File: src/rtl/axi4_burst_master.sv
// axi4_burst_master: AXI4 full master that runs one INCR burst per command.
// A write drives AW and W concurrently and then waits for B. A read drives AR
// and then checks every R beat against the pattern seed+beat.
// Ports:
//   ACLK, ARESET          clock, synchronous active-high reset
//   cmd_*                 command handshake and payload (write/addr/len/id/seed)
//   done, status          1-cycle completion pulse, {reject,timeout,mismatch,resp_err}
//   mism_cnt              saturating count of mismatched read beats
//   M_AXI_AW*/W*/B*       write address, data and response channels
//   M_AXI_AR*/R*          read address and data channels
module axi4_burst_master #(
    parameter int unsigned DATA_W  = 32,
    parameter int unsigned ADDR_W  = 32,
    parameter int unsigned ID_W    = 4,
    parameter int unsigned MAX_LEN = 16,
    parameter int unsigned TIMEOUT = 1024
) (
    input  logic                ACLK,
    input  logic                ARESET,
    input  logic                cmd_valid,
    output logic                cmd_ready,
    input  logic                cmd_write,
    input  logic [ADDR_W-1:0]   cmd_addr,
    input  logic [7:0]          cmd_len,
    input  logic [ID_W-1:0]     cmd_id,
    input  logic [DATA_W-1:0]   cmd_seed,
    output logic                done,
    output logic [3:0]          status,
    output logic [15:0]         mism_cnt,
    output logic [ADDR_W-1:0]   M_AXI_AWADDR,
    output logic [ID_W-1:0]     M_AXI_AWID,
    output logic [7:0]          M_AXI_AWLEN,
    output logic [2:0]          M_AXI_AWSIZE,
    output logic [1:0]          M_AXI_AWBURST,
    output logic                M_AXI_AWVALID,
    input  logic                M_AXI_AWREADY,
    output logic [DATA_W-1:0]   M_AXI_WDATA,
    output logic [DATA_W/8-1:0] M_AXI_WSTRB,
    output logic                M_AXI_WLAST,
    output logic                M_AXI_WVALID,
    input  logic                M_AXI_WREADY,
    input  logic [1:0]          M_AXI_BRESP,
    input  logic [ID_W-1:0]     M_AXI_BID,
    input  logic                M_AXI_BVALID,
    output logic                M_AXI_BREADY,
    output logic [ADDR_W-1:0]   M_AXI_ARADDR,
    output logic [ID_W-1:0]     M_AXI_ARID,
    output logic [7:0]          M_AXI_ARLEN,
    output logic [2:0]          M_AXI_ARSIZE,
    output logic [1:0]          M_AXI_ARBURST,
    output logic                M_AXI_ARVALID,
    input  logic                M_AXI_ARREADY,
    input  logic [DATA_W-1:0]   M_AXI_RDATA,
    input  logic [1:0]          M_AXI_RRESP,
    input  logic [ID_W-1:0]     M_AXI_RID,
    input  logic                M_AXI_RLAST,
    input  logic                M_AXI_RVALID,
    output logic                M_AXI_RREADY
);

    localparam int unsigned BYTES   = DATA_W / 8;
    localparam int unsigned LSB     = $clog2(BYTES);
    localparam int unsigned TMO_W   = $clog2(TIMEOUT + 1);
    localparam logic [2:0]  AX_SIZE = 3'(LSB);

    typedef enum logic [2:0] {IDLE, WR, WAIT_B, RD_A, RD_D, DONE} state_t;

    state_t              state_q, state_d;
    logic                aw_valid_q, aw_valid_d;
    logic                w_valid_q, w_valid_d;
    logic                w_last_q, w_last_d;
    logic                b_ready_q, b_ready_d;
    logic                ar_valid_q, ar_valid_d;
    logic                r_ready_q, r_ready_d;
    logic                cmd_ready_q, cmd_ready_d;
    logic                done_q, done_d;
    logic [3:0]          status_q, status_d;
    logic [15:0]         mism_q, mism_d;
    logic [ADDR_W-1:0]   addr_q, addr_d;
    logic [7:0]          len_q, len_d;
    logic [ID_W-1:0]     id_q, id_d;
    logic [DATA_W-1:0]   data_q, data_d;
    logic [7:0]          beat_q, beat_d;
    logic                aw_done_q, aw_done_d;
    logic                w_done_q, w_done_d;
    logic [TMO_W-1:0]    tmo_q, tmo_d;

    logic                aw_fin, w_fin, last_exp;

    // Handshakes and command legality
    logic cmd_hs_c, aw_hs_c, w_hs_c, b_hs_c, ar_hs_c, r_hs_c, any_hs_c;
    logic [13:0] span_c;
    logic reject_c;

    assign cmd_hs_c = cmd_valid && cmd_ready_q;
    assign aw_hs_c  = aw_valid_q && M_AXI_AWREADY;
    assign w_hs_c   = w_valid_q && M_AXI_WREADY;
    assign b_hs_c   = b_ready_q && M_AXI_BVALID;
    assign ar_hs_c  = ar_valid_q && M_AXI_ARREADY;
    assign r_hs_c   = r_ready_q && M_AXI_RVALID;
    assign any_hs_c = aw_hs_c || w_hs_c || b_hs_c || ar_hs_c || r_hs_c;

    // End address of the burst within its 4KB page; beyond 4096 means a crossing
    assign span_c   = 14'(cmd_addr[11:0]) + (14'(cmd_len) + 14'd1) * 14'(BYTES);
    assign reject_c = (32'(cmd_len) >= MAX_LEN) ||
                      (cmd_addr[LSB-1:0] != '0) ||
                      (span_c > 14'd4096);

    // Next-state and registered-output logic
    always_comb begin
        state_d     = state_q;
        aw_valid_d  = aw_valid_q;
        w_valid_d   = w_valid_q;
        w_last_d    = w_last_q;
        b_ready_d   = b_ready_q;
        ar_valid_d  = ar_valid_q;
        r_ready_d   = r_ready_q;
        cmd_ready_d = cmd_ready_q;
        status_d    = status_q;
        mism_d      = mism_q;
        addr_d      = addr_q;
        len_d       = len_q;
        id_d        = id_q;
        data_d      = data_q;
        beat_d      = beat_q;
        aw_done_d   = aw_done_q;
        w_done_d    = w_done_q;
        aw_fin      = aw_done_q;
        w_fin       = w_done_q;
        last_exp    = (beat_q == len_q);

        // Idle-time counter: restarts whenever any channel makes progress
        if (state_q == IDLE || state_q == DONE || any_hs_c) begin
            tmo_d = '0;
        end else begin
            tmo_d = tmo_q + TMO_W'(1);
        end

        case (state_q)
            IDLE: begin
                if (cmd_hs_c) begin
                    addr_d      = cmd_addr;
                    len_d       = cmd_len;
                    id_d        = cmd_id;
                    data_d      = cmd_seed;
                    beat_d      = 8'd0;
                    aw_done_d   = 1'b0;
                    w_done_d    = 1'b0;
                    status_d    = 4'b0000;
                    mism_d      = 16'd0;
                    cmd_ready_d = 1'b0;
                    if (reject_c) begin
                        status_d = 4'b1000;
                        state_d  = DONE;
                    end else if (cmd_write) begin
                        aw_valid_d = 1'b1;
                        w_valid_d  = 1'b1;
                        w_last_d   = (cmd_len == 8'd0);
                        state_d    = WR;
                    end else begin
                        ar_valid_d = 1'b1;
                        state_d    = RD_A;
                    end
                end
            end
            WR: begin
                if (aw_hs_c) begin
                    aw_valid_d = 1'b0;
                    aw_done_d  = 1'b1;
                    aw_fin     = 1'b1;
                end
                if (w_hs_c) begin
                    data_d = data_q + DATA_W'(1);
                    if (w_last_q) begin
                        w_valid_d = 1'b0;
                        w_last_d  = 1'b0;
                        w_done_d  = 1'b1;
                        w_fin     = 1'b1;
                    end else begin
                        beat_d   = beat_q + 8'd1;
                        w_last_d = ((beat_q + 8'd1) == len_q);
                    end
                end
                if (aw_fin && w_fin) begin
                    b_ready_d = 1'b1;
                    state_d   = WAIT_B;
                end
            end
            WAIT_B: begin
                if (b_hs_c) begin
                    b_ready_d = 1'b0;
                    if (M_AXI_BRESP != 2'b00 || M_AXI_BID != id_q) begin
                        status_d[0] = 1'b1;
                    end
                    state_d = DONE;
                end
            end
            RD_A: begin
                if (ar_hs_c) begin
                    ar_valid_d = 1'b0;
                    r_ready_d  = 1'b1;
                    state_d    = RD_D;
                end
            end
            RD_D: begin
                if (r_hs_c) begin
                    data_d = data_q + DATA_W'(1);
                    beat_d = beat_q + 8'd1;
                    if (M_AXI_RDATA != data_q || M_AXI_RID != id_q ||
                        M_AXI_RLAST != last_exp) begin
                        status_d[1] = 1'b1;
                        if (mism_q != 16'hFFFF) begin
                            mism_d = mism_q + 16'd1;
                        end
                    end
                    if (M_AXI_RRESP != 2'b00) begin
                        status_d[0] = 1'b1;
                    end
                    // Stop on whichever comes first: slave's RLAST or our own count
                    if (M_AXI_RLAST || last_exp) begin
                        r_ready_d = 1'b0;
                        state_d   = DONE;
                    end
                end
            end
            DONE: begin
                cmd_ready_d = 1'b1;
                state_d     = IDLE;
            end
            default: begin
                state_d = IDLE;
            end
        endcase

        // Abort: drop every VALID/READY without completing the transfer
        if (state_q != IDLE && state_q != DONE && !any_hs_c &&
            tmo_q == TMO_W'(TIMEOUT - 1)) begin
            aw_valid_d  = 1'b0;
            w_valid_d   = 1'b0;
            w_last_d    = 1'b0;
            b_ready_d   = 1'b0;
            ar_valid_d  = 1'b0;
            r_ready_d   = 1'b0;
            status_d[2] = 1'b1;
            state_d     = DONE;
        end

        // done is high for exactly the single cycle spent in DONE
        done_d = (state_d == DONE);
    end

    // State and output registers
    always_ff @(posedge ACLK) begin
        if (ARESET) begin
            state_q     <= IDLE;
            aw_valid_q  <= 1'b0;
            w_valid_q   <= 1'b0;
            w_last_q    <= 1'b0;
            b_ready_q   <= 1'b0;
            ar_valid_q  <= 1'b0;
            r_ready_q   <= 1'b0;
            cmd_ready_q <= 1'b1;
            done_q      <= 1'b0;
            status_q    <= 4'b0000;
            mism_q      <= 16'd0;
            addr_q      <= '0;
            len_q       <= 8'd0;
            id_q        <= '0;
            data_q      <= '0;
            beat_q      <= 8'd0;
            aw_done_q   <= 1'b0;
            w_done_q    <= 1'b0;
            tmo_q       <= '0;
        end else begin
            state_q     <= state_d;
            aw_valid_q  <= aw_valid_d;
            w_valid_q   <= w_valid_d;
            w_last_q    <= w_last_d;
            b_ready_q   <= b_ready_d;
            ar_valid_q  <= ar_valid_d;
            r_ready_q   <= r_ready_d;
            cmd_ready_q <= cmd_ready_d;
            done_q      <= done_d;
            status_q    <= status_d;
            mism_q      <= mism_d;
            addr_q      <= addr_d;
            len_q       <= len_d;
            id_q        <= id_d;
            data_q      <= data_d;
            beat_q      <= beat_d;
            aw_done_q   <= aw_done_d;
            w_done_q    <= w_done_d;
            tmo_q       <= tmo_d;
        end
    end

    assign cmd_ready     = cmd_ready_q;
    assign done          = done_q;
    assign status        = status_q;
    assign mism_cnt      = mism_q;

    assign M_AXI_AWADDR  = addr_q;
    assign M_AXI_AWID    = id_q;
    assign M_AXI_AWLEN   = len_q;
    assign M_AXI_AWSIZE  = AX_SIZE;
    assign M_AXI_AWBURST = 2'b01;
    assign M_AXI_AWVALID = aw_valid_q;

    assign M_AXI_WDATA   = data_q;
    assign M_AXI_WSTRB   = '1;
    assign M_AXI_WLAST   = w_last_q;
    assign M_AXI_WVALID  = w_valid_q;

    assign M_AXI_BREADY  = b_ready_q;

    assign M_AXI_ARADDR  = addr_q;
    assign M_AXI_ARID    = id_q;
    assign M_AXI_ARLEN   = len_q;
    assign M_AXI_ARSIZE  = AX_SIZE;
    assign M_AXI_ARBURST = 2'b01;
    assign M_AXI_ARVALID = ar_valid_q;

    assign M_AXI_RREADY  = r_ready_q;

endmodule

File: config.mk
export PLATFORM = asap7
export DESIGN_NAME = axi4_burst_master
export DESIGN_NICKNAME = d
export VERILOG_FILES = /design/src/rtl/axi4_burst_master.sv
export SDC_FILE = /design/constraint.sdc
export NUM_CORES = 1
export LEC_CHECK = 0
export BUFFER_PORTS_ARGS = -buffer_cell BUFx2_ASAP7_75t_R
export CAP_MARGIN = 15
export CORE_MARGIN = 1.2
export CORE_UTILIZATION = 45
export CORNER = BC
export CTS_BUF_LIST = BUFx8_ASAP7_75t_R
export DETAILED_ROUTE_END_ITERATION = 16
export HOLD_SLACK_MARGIN = 8.0
export PLACE_DENSITY_LB_ADDON = 0.1
export SKIP_CTS_REPAIR_TIMING = 1
export SYNTH_ARGS = -nofsm -noshare
export SYNTH_HDL_FRONTEND = slang
export SYNTH_SLANG_ARGS = --single-unit
File: constraint.sdc
# times in ps, capacitances in fF
create_clock -name ACLK -period 600 [get_ports ACLK]
set_input_delay 90 -clock ACLK [delete_from_list [all_inputs] [get_ports ACLK]]
set_output_delay 90 -clock ACLK [all_outputs]
set_load 0.5 [all_outputs]
# Word level (Yosys, flattened, before mapping)
# Index checks and enable logic that the tools add are counted.
totals:
  regBits: 128
  out_inout_bits: 162
classes:
  add_sub_neg: 6
  order_cmp: 2
  n_eq_ne: 32
  n_mux: 70
  n_reduce_logical: 56
op_table:
  columns: ["op", "count"]
  rows:
  - ["32-bit two-way mux", 3]
  - ["32-bit one-hot mux with 3 select lines", 1]
  - ["16-bit two-way mux", 4]
  - ["2-bit != test, second input constant", 17]
  - ["32-bit by 1-bit adder with 32-bit output, second input constant", 1]
  - ["1-bit two-way mux", 32]
  - ["8-bit two-way mux", 4]
  - ["32-bit != test", 1]
  - ["16-bit one-hot mux with 2 select lines", 1]
  - ["3-bit two-way mux", 9]
  - ["5-bit AND reduction", 5]
  - ["8-bit one-hot mux with 3 select lines", 1]
  - ["2-bit nonzero test", 11]
  - ["1-bit one-hot mux with 2 select lines", 10]
  - ["16-bit by 1-bit adder with 16-bit output, second input constant", 1]
  - ["8-bit equality test", 2]
  - ["16-bit != test, second input constant", 1]
  - ["3-bit one-hot mux with 5 select lines", 1]
  - ["12-bit by 11-bit adder with 13-bit output", 1]
  - ["13-bit > comparator, second input constant", 1]
  - ["1-bit logical OR", 12]
  - ["4-bit AND reduction", 3]
  - ["6-bit AND reduction", 2]
  - ["11-bit by 1-bit adder with 11-bit output, second input constant", 1]
  - ["other kinds (21)", 41]

# Depth between registers and ports, before layout
# Gate-level depths: netlist of the first run.
logic_depth:
  word_depth: 10
  depth_mapped: 16
  depth_no_buf: 14

# Worst setup path after synthesis of the first run
# Ideal clock, no wire load.
synth_path:
  path_kind: "input port to flip-flop"
  startpoint: "input port cmd_len[0]"
  endpoint: "register state_q[1]"
  arrival_ps: 450.2
  t_required_ps: 586.0
  path_slack_ps: 135.8
  cell_stages: 15
  cell_sequence: "BUFx6f > OR2x2 > AO21x1 > OA211x2 > FAx1 > FAx1 > XOR2x2 > XNOR2x1 > XNOR2x2 > OR4x1 > AO221x1 > OR4x1 > OA21x2 > OR4x1 > AOI221x1"
synth_via:
  elab_chain_len: 8
synth_rtl:
  columns: ["element", "line", "text"]
  rows:
  - ["start, declared", "24", "input logic [7:0] cmd_len,"]
  - ["8-bit by 1-bit adder with 9-bit output", "104", "assign span_c = 14'(cmd_addr[11:0]) + (14'(cmd_len) + 14'd1) * 14'(BYTES);"]
  - ["12-bit by 11-bit adder with 13-bit output", "104", null]
  - ["13-bit > comparator", "107", "(span_c > 14'd4096);"]
  - ["1-bit logical OR *", "106", "(cmd_addr[LSB-1:0] != '0) ||"]
  - ["3-bit two-way mux *", "152", "if (reject_c) begin"]
  - ["3-bit two-way mux *", "141", "if (cmd_hs_c) begin"]
  - ["3-bit one-hot mux with 5 select lines *", "139", "case (state_q)"]
  - ["3-bit two-way mux *", "236", "if (state_q != IDLE && state_q != DONE && !any_hs_c &&"]
  - ["end signal, assigned", "275", "state_q <= state_d;"]
  - ["end, declared", "68", "state_t state_q, state_d;"]
# Every way passes the cells marked *; elsewhere a longest branch is shown, timed or not.
# A chain may end at the register's enable or synchronous reset.

# Worst setup path after layout of the first run
layout_path:
  startpoint: "input port cmd_len[0]"
  endpoint: "register ar_valid_q (netlist: M_AXI_ARVALID)"
layout_via:
  elab_chain_len: 6
layout_rtl:
  columns: ["element", "line", "text"]
  rows:
  - ["8-bit by 1-bit adder with 9-bit output", "104", null]
  - ["12-bit by 11-bit adder with 13-bit output", "104", null]
  - ["13-bit > comparator", "107", null]
  - ["1-bit logical OR *", "106", null]
  - ["2-bit != test (no line) *", null, null]
  - ["5-bit AND reduction (no line) *", null, null]
  - ["end signal, assigned", "280", "ar_valid_q <= ar_valid_d;"]
  - ["end, declared", "73", "logic ar_valid_q, ar_valid_d;"]
# Marked as above.

==> results of run 1 <==
where the power goes:
group | switching, W | total, W | internal, W
combinational | 0.000189 | 0.000427 | 0.000237
sequential | 0.0000388 | 0.000421 | 0.000382
clock | 0.000152 | 0.000296 | 0.000144
total | 0.000380 | 0.00114 | 0.000764
worst max-delay path: stages:
cell and delay [ps]:
BUFx2 20, OR2x2 20, AO21x1 13, OA211x2 28
FAx1 31, FAx1 44, XOR2x2 37, XNOR2x1 16
XNOR2x2 26, OR4x1 25, AO221x1 22, OR4x1 33
OA21x2 24, OR4x1 33, AOI211x1 13
per-layer routing:
layer  GRT usage [%]  vias to the layer above
M2              24.1                     5296
M6             0.169                        0
M1                 -                     3929
M5              4.13                        2
M4              3.24                      187
M3              19.4                      614
M7                 0                        -
through the flow:
stage          hold WS (ps)  total power (W)  cells
2_1_floorplan          37.9         0.000768   1072
3_3_place_gp           39.5         0.000853   1354
3_5_place_dp           40.6         0.000854   1354
4_1_cts                40.8          0.00114   1386
5_1_grt                41.7          0.00118   1387
6_report               40.6          0.00114   1387
cell type report:
class / count / area, um2
tap: 122 / 3.56
clock buffer: 17 / 2.97
clock inverter: 15 / 1.57
timing repair buffer: 280 / 20.6
fill: 1545 / 128
sequential: 128 / 37.3
inverter: 144 / 6.30
tie: 14 / 0.612
multi-input combinational: 667 / 72.0
path summary, 6_finish.rpt:
path                 from              end  slack [ps]  depth (start not counted)
max            cmd_len[0]    M_AXI_ARVALID         155                         15
min          M_AXI_BREADY     M_AXI_BREADY          41                          1
min reg2reg  M_AXI_BREADY     M_AXI_BREADY          41                          1
max reg2reg    state_q[2]  M_AXI_WDATA[11]         215                          7
registers in the layout, indices dropped and copies added, names as in the netlist, 3 cells and up:
signal,cells
M_AXI_ARADDR,32
M_AXI_ARID,4
M_AXI_ARLEN,8
M_AXI_WDATA,32
beat_q,8
mism_cnt,16
state_q,3
status,4
tmo_q,11
logic make-up after synthesis:
family / Yosys count
buffers and inverters: 263
DFF: 128
xor gates and xnor gates: 64
and+or+nand+nor: 315
other: 2
AOI/OAI and AO/OA: 286
adders and majority gates: 2
Yosys cell counts (28+ instances only):
cell type    n  share of area (%)
AND2x2      32                2.2
AND3x1      38                2.7
AO21x1      72                5.0
BUFx2      112                6.5
DFFHQNx1   128                 30
INVx1      144                5.0
NAND2x1     46                3.2
OA211x2     64                6.0
OA21x2      43                3.5
OR2x2       67                4.7
OR3x1       52                3.6
OR4x1       28                2.3
XNOR2x2     56                7.2
==> reports/qor.log, run 1 <==
qor: global_routing.total_overflow_reported_by_the_global_router 0
qor: sta.post-route-min-period 445 ps
qor: yosys.ys_async_sr_fraction 0%
qor: finish.design.final.nets 1384
qor: floorplan.num_io_pins 292
qor: sta.slew_viol_final 0
qor: yosys.ys_seq_area_share 29.9%
qor: yosys.xor_xnor_share_of_the_synthesized_area 8.25%
qor: detailed_routing.drc 0
qor: sta.finClkSkew 4.09 ps
qor: sta.clock.fmax 2.25 GHz
qor: yosys.simple_logic_cell_fraction_of_the_synthesized_area 23.1%
qor: sta.tightest_pin_transition 232 ps
qor: global_routing.grt_first_pass_wirelength 4840 um
qor: placement.preCtsSetupSlack 110 ps
qor: clocking.worstSkewPairLatency 49 ps
qor: detailed_routing.detail_route.first_pass.iterations 3
qor: critical_path.critical_path_class in -> reg
qor: job.drv_cap 0
qor: yosys.yosys.area_share.adder 0.327%
qor: finish.final_layout_size_suffix_gt1_share 46.6%
qor: sta.setup_ws 155 ps
qor: detailed_routing.routed-wl-m3 1410 um
qor: detailed_routing.maxUsedRoutingLayer M6
qor: yosys.synthFlopType DFFHQNx1
qor: power.p_leak 92.6 nW
qor: floorplan.fp.coreArea 273 um2
qor: floorplan.start_util 45.7%
qor: critical_path.worstPathMaxFanout 9
qor: power.pwr_density_cell 7890 mW/mm2
qor: global_routing.maximum_number_of_pins_on_one_net_before_global_route_repair 53
qor: yosys.synth_comb_area_leader compound AO/OA/AOI/OAI gates
qor: yosys.synth_compound_gate_area_share 26.1%
qor: floorplan.fp-row-count 61
qor: yosys.yosysWarnings 1
qor: clocking.tritoncts_num_sinks 128
qor: finish.antenna-diode-count 0
qor: critical_path.cp_data_arrival_time 478 ps
qor: clocking.ctsLongestPathBuffers 2
qor: clocking.number_of_clock_buffers_inserted_by_tritoncts 17
qor: floorplan.die-area 363 um2
qor: floorplan.die-width 19.1 um
qor: placement.port_buffers 277
qor: placement.gp_congestion 0.540
qor: detailed_routing.wl_m4 271 um
qor: detailed_routing.wl_m2 1310 um
qor: power.irDropWorstVdd 2960 uV
qor: sta.final_hold_viol_count 0
qor: outcome.status completed
qor: floorplan.die_y_extent 19.1 um
qor: clocking.clockRootBuffer BUFx8
qor: yosys.post_synth_instance_area 125 um2
qor: sta.slew_headroom 27.6%
qor: clocking.htree_levels 4
qor: yosys.yosys_register_bits 128
qor: sta.setup_total_negative_slack 0 ps
qor: sta.fin_crit_sh 74.1%
qor: detailed_routing.routedWlPerCell 2.30 um
qor: yosys.syn-instance-count 1060
qor: clocking.clkSlewWorstSetupHoldPaths 12 ps
qor: critical_path.timing.critical_path.required 634 ps
qor: placement.dp_hpwl 2420 um
qor: detailed_routing.drtIter0Drc 187
qor: finish.fin_util 53.1%
qor: yosys.syn_area_per_cell 0.118 um2
qor: critical_path.worstSetupEndpointType flip-flop
qor: placement.placed_cell_area 140 um2
qor: global_routing.global_route_usage_over_all_layers 10.4%
qor: finish.layout.cells.most_common BUFx2
qor: finish.postLayoutCellArea 145 um2
qor: critical_path.worstSetupStartpointType input port
qor: detailed_routing.ant_nets 0
qor: hold_path.worst_hold_path_type reg -> reg
qor: yosys.post_synth_num_cell_types 41
qor: clocking.cts_tree done
qor: detailed_routing.vias 10000
qor: detailed_routing.finalWirelength 3200 um
qor: sta.setup-violations-final 0
qor: finish.layout-area-overhead-vs-synth 16.2%
qor: detailed_routing.routed_via_density 7.23
qor: sta.grt_setup_unrepaired no
qor: finish.layout_common_cells BUFx2, INVx1, DFFHQNx1
qor: global_routing.grt_pass1_vias 9306
Power figures use the tool's default switching activity.
==> inputs of run 2 (changes only) <==
clock period = 420 ps   (was 600 ps; I/O delays follow)
==> run 2 against run 1 <==
- global-route usage increased by 0.15 points
- worst hold slack got worse by 9.3 ps
- combinational power increased by 44%
- power increased by 43%
- critical endpoint unchanged
- highest routed layer is now M5
==> reports/qor.log, run 2 (synthesis gave the netlist of run 1 again) <==
qor: global_routing.grt_first_pass_wirelength 4890 um
qor: placement.dp_hpwl 2460 um
qor: finish.layout_common_cells BUFx2, INVx1, DFFHQNx1
qor: floorplan.die_y_extent 19.1 um
qor: sta.slew_headroom 52.9%
qor: finish.layout-area-overhead-vs-synth 17.7%
qor: clocking.ctsLongestPathBuffers 2
qor: global_routing.maximum_number_of_pins_on_one_net_before_global_route_repair 53
qor: power.pwr_density_cell 11100 mW/mm2
qor: detailed_routing.finalWirelength 3220 um
qor: placement.gp_congestion 0.555
qor: critical_path.crit_chain BUFx2 -> OR2x2 -> AO21x1 -> OA211x2 -> FAx1 -> FAx1 -> BUFx3 -> AO21x1 -> OA21x2 -> AO21x1 -> BUFx3 -> AOI211x1 -> AOI211x1 -> OR4x1 -> OA21x2 -> OR4x1 -> AOI211x1
qor: critical_path.worstPathMaxFanout 4
qor: sta.clock.fmax 2.69 GHz
qor: floorplan.fp.coreArea 273 um2
qor: clocking.number_of_clock_buffers_inserted_by_tritoncts 17
qor: hold_path.worst_hold_path_type in -> reg
qor: critical_path.worstSetupEndpointType flip-flop
qor: clocking.worstSkewPairLatency 50 ps
qor: critical_path.crit_slowest_cell OR4x1
qor: global_routing.total_overflow_reported_by_the_global_router 0
qor: job.drv_cap 0
qor: detailed_routing.drtIter0Drc 272
qor: outcome.status completed
qor: clocking.cts_tree done
qor: critical_path.timing.critical_path.required 456 ps
qor: sta.post-route-min-period 372 ps
qor: critical_path.critical_path_class in -> reg
qor: placement.port_buffers 277
qor: sta.setup_ws 48.5 ps
qor: clocking.tritoncts_num_sinks 128
qor: finish.antenna-diode-count 0
qor: critical_path.crit_family compound AO/OA/AOI/OAI gates
qor: power.p_leak 94.1 nW
qor: critical_path.reg2reg_depth 9
qor: detailed_routing.drc 0
qor: global_routing.global_route_usage_over_all_layers 10.5%
qor: hold_path.worst_hold_path.num_cells 2
qor: critical_path.worstSetupStartpointType input port
qor: detailed_routing.vias 10200
qor: detailed_routing.routedWlPerCell 2.29 um
qor: sta.fin_crit_sh 88.5%
qor: floorplan.num_io_pins 292
qor: critical_path.worst-path-buf-inv 3
qor: sta.finClkSkew 5.29 ps
qor: floorplan.die-width 19.1 um
qor: finish.final_layout_size_suffix_gt1_share 47.3%
qor: global_routing.grt_pass1_vias 9294
qor: sta.final_hold_viol_count 0
qor: clocking.clkSlewWorstSetupHoldPaths 16 ps
qor: placement.preCtsSetupSlack -2.71 ps
qor: power.irDropWorstVdd 4620 uV
qor: sta.slew_viol_final 0
qor: sta.setup-violations-final 0
qor: detailed_routing.detail_route.first_pass.iterations 4
qor: floorplan.die-area 363 um2
qor: floorplan.fp-row-count 61
qor: sta.tightest_pin_transition 151 ps
qor: critical_path.timing.critical_path.slowest_cell_delay 34 ps
qor: finish.layout.cells.most_common BUFx2
qor: sta.grt_setup_unrepaired no
qor: clocking.htree_levels 4
qor: sta.setup_total_negative_slack 0 ps
qor: detailed_routing.ant_nets 0
qor: detailed_routing.routed_via_density 7.26
qor: critical_path.critical_path_depth 17
qor: finish.design.final.nets 1402
qor: floorplan.start_util 45.7%
qor: clocking.clockRootBuffer BUFx8
qor: critical_path.cp_data_arrival_time 408 ps
## run 2: power breakdown
group / switching (W) / internal (W) / leakage (nW)
clock: 0.000217 / 0.000206 / 3.62
sequential: 0.0000531 / 0.000546 / 20.9
combinational: 0.000275 / 0.000339 / 69.6
total: 0.000546 / 0.00109 / 94.1
## run 2: worst paths after layout
| path | startpoint | end | slack [ps] |
|---|---|---|---|
| worst max-delay path | cmd_len[0] | M_AXI_ARVALID | 48 |
| worst min-delay path | cmd_addr[26] | M_AXI_ARADDR[26] | 31 |
| worst max register to register | M_AXI_WDATA[0] | M_AXI_WDATA[30] | 106 |
| worst min register to register | mism_cnt[13] | mism_cnt[13] | 40 |
## run 2: through the flow
| step | util [%] | instance area, um2 | hold WS, ps | power, W | std cells |
|---|---|---|---|---|---|
| after floorplan | - | 125 | 37.9 | 0.00110 | 1072 |
| after global placement | 52.0 | 142 | 39.7 | 0.00123 | 1373 |
| after detailed placement | 52.0 | 142 | 39.8 | 0.00123 | 1373 |
| after CTS | 53.8 | 147 | 32.0 | 0.00164 | 1405 |
| after global routing | 53.8 | 147 | 28.3 | 0.00169 | 1405 |
| final | 53.8 | 147 | 31.3 | 0.00164 | 1405 |
## run 2: final cells by class
type / instances / area (um2)
repair buffers: 298 / 22.2
clock inverters: 15 / 1.78
fillers: 1582 / 126
flip-flops and latches: 128 / 37.3
well taps: 122 / 3.56
tie cells: 14 / 0.612
multi-input cells: 667 / 72.1
clock buffers: 17 / 2.97
inverters: 144 / 6.30
## run 2: per-layer routing
layer,track usage (%),part of all wire (%),routed length (um)
M6,0,0,0
M3,19.9,45,1460
M7,0,0,0
M5,3.91,5.9,191
M4,3.76,9.9,319
M2,24.1,39,1250
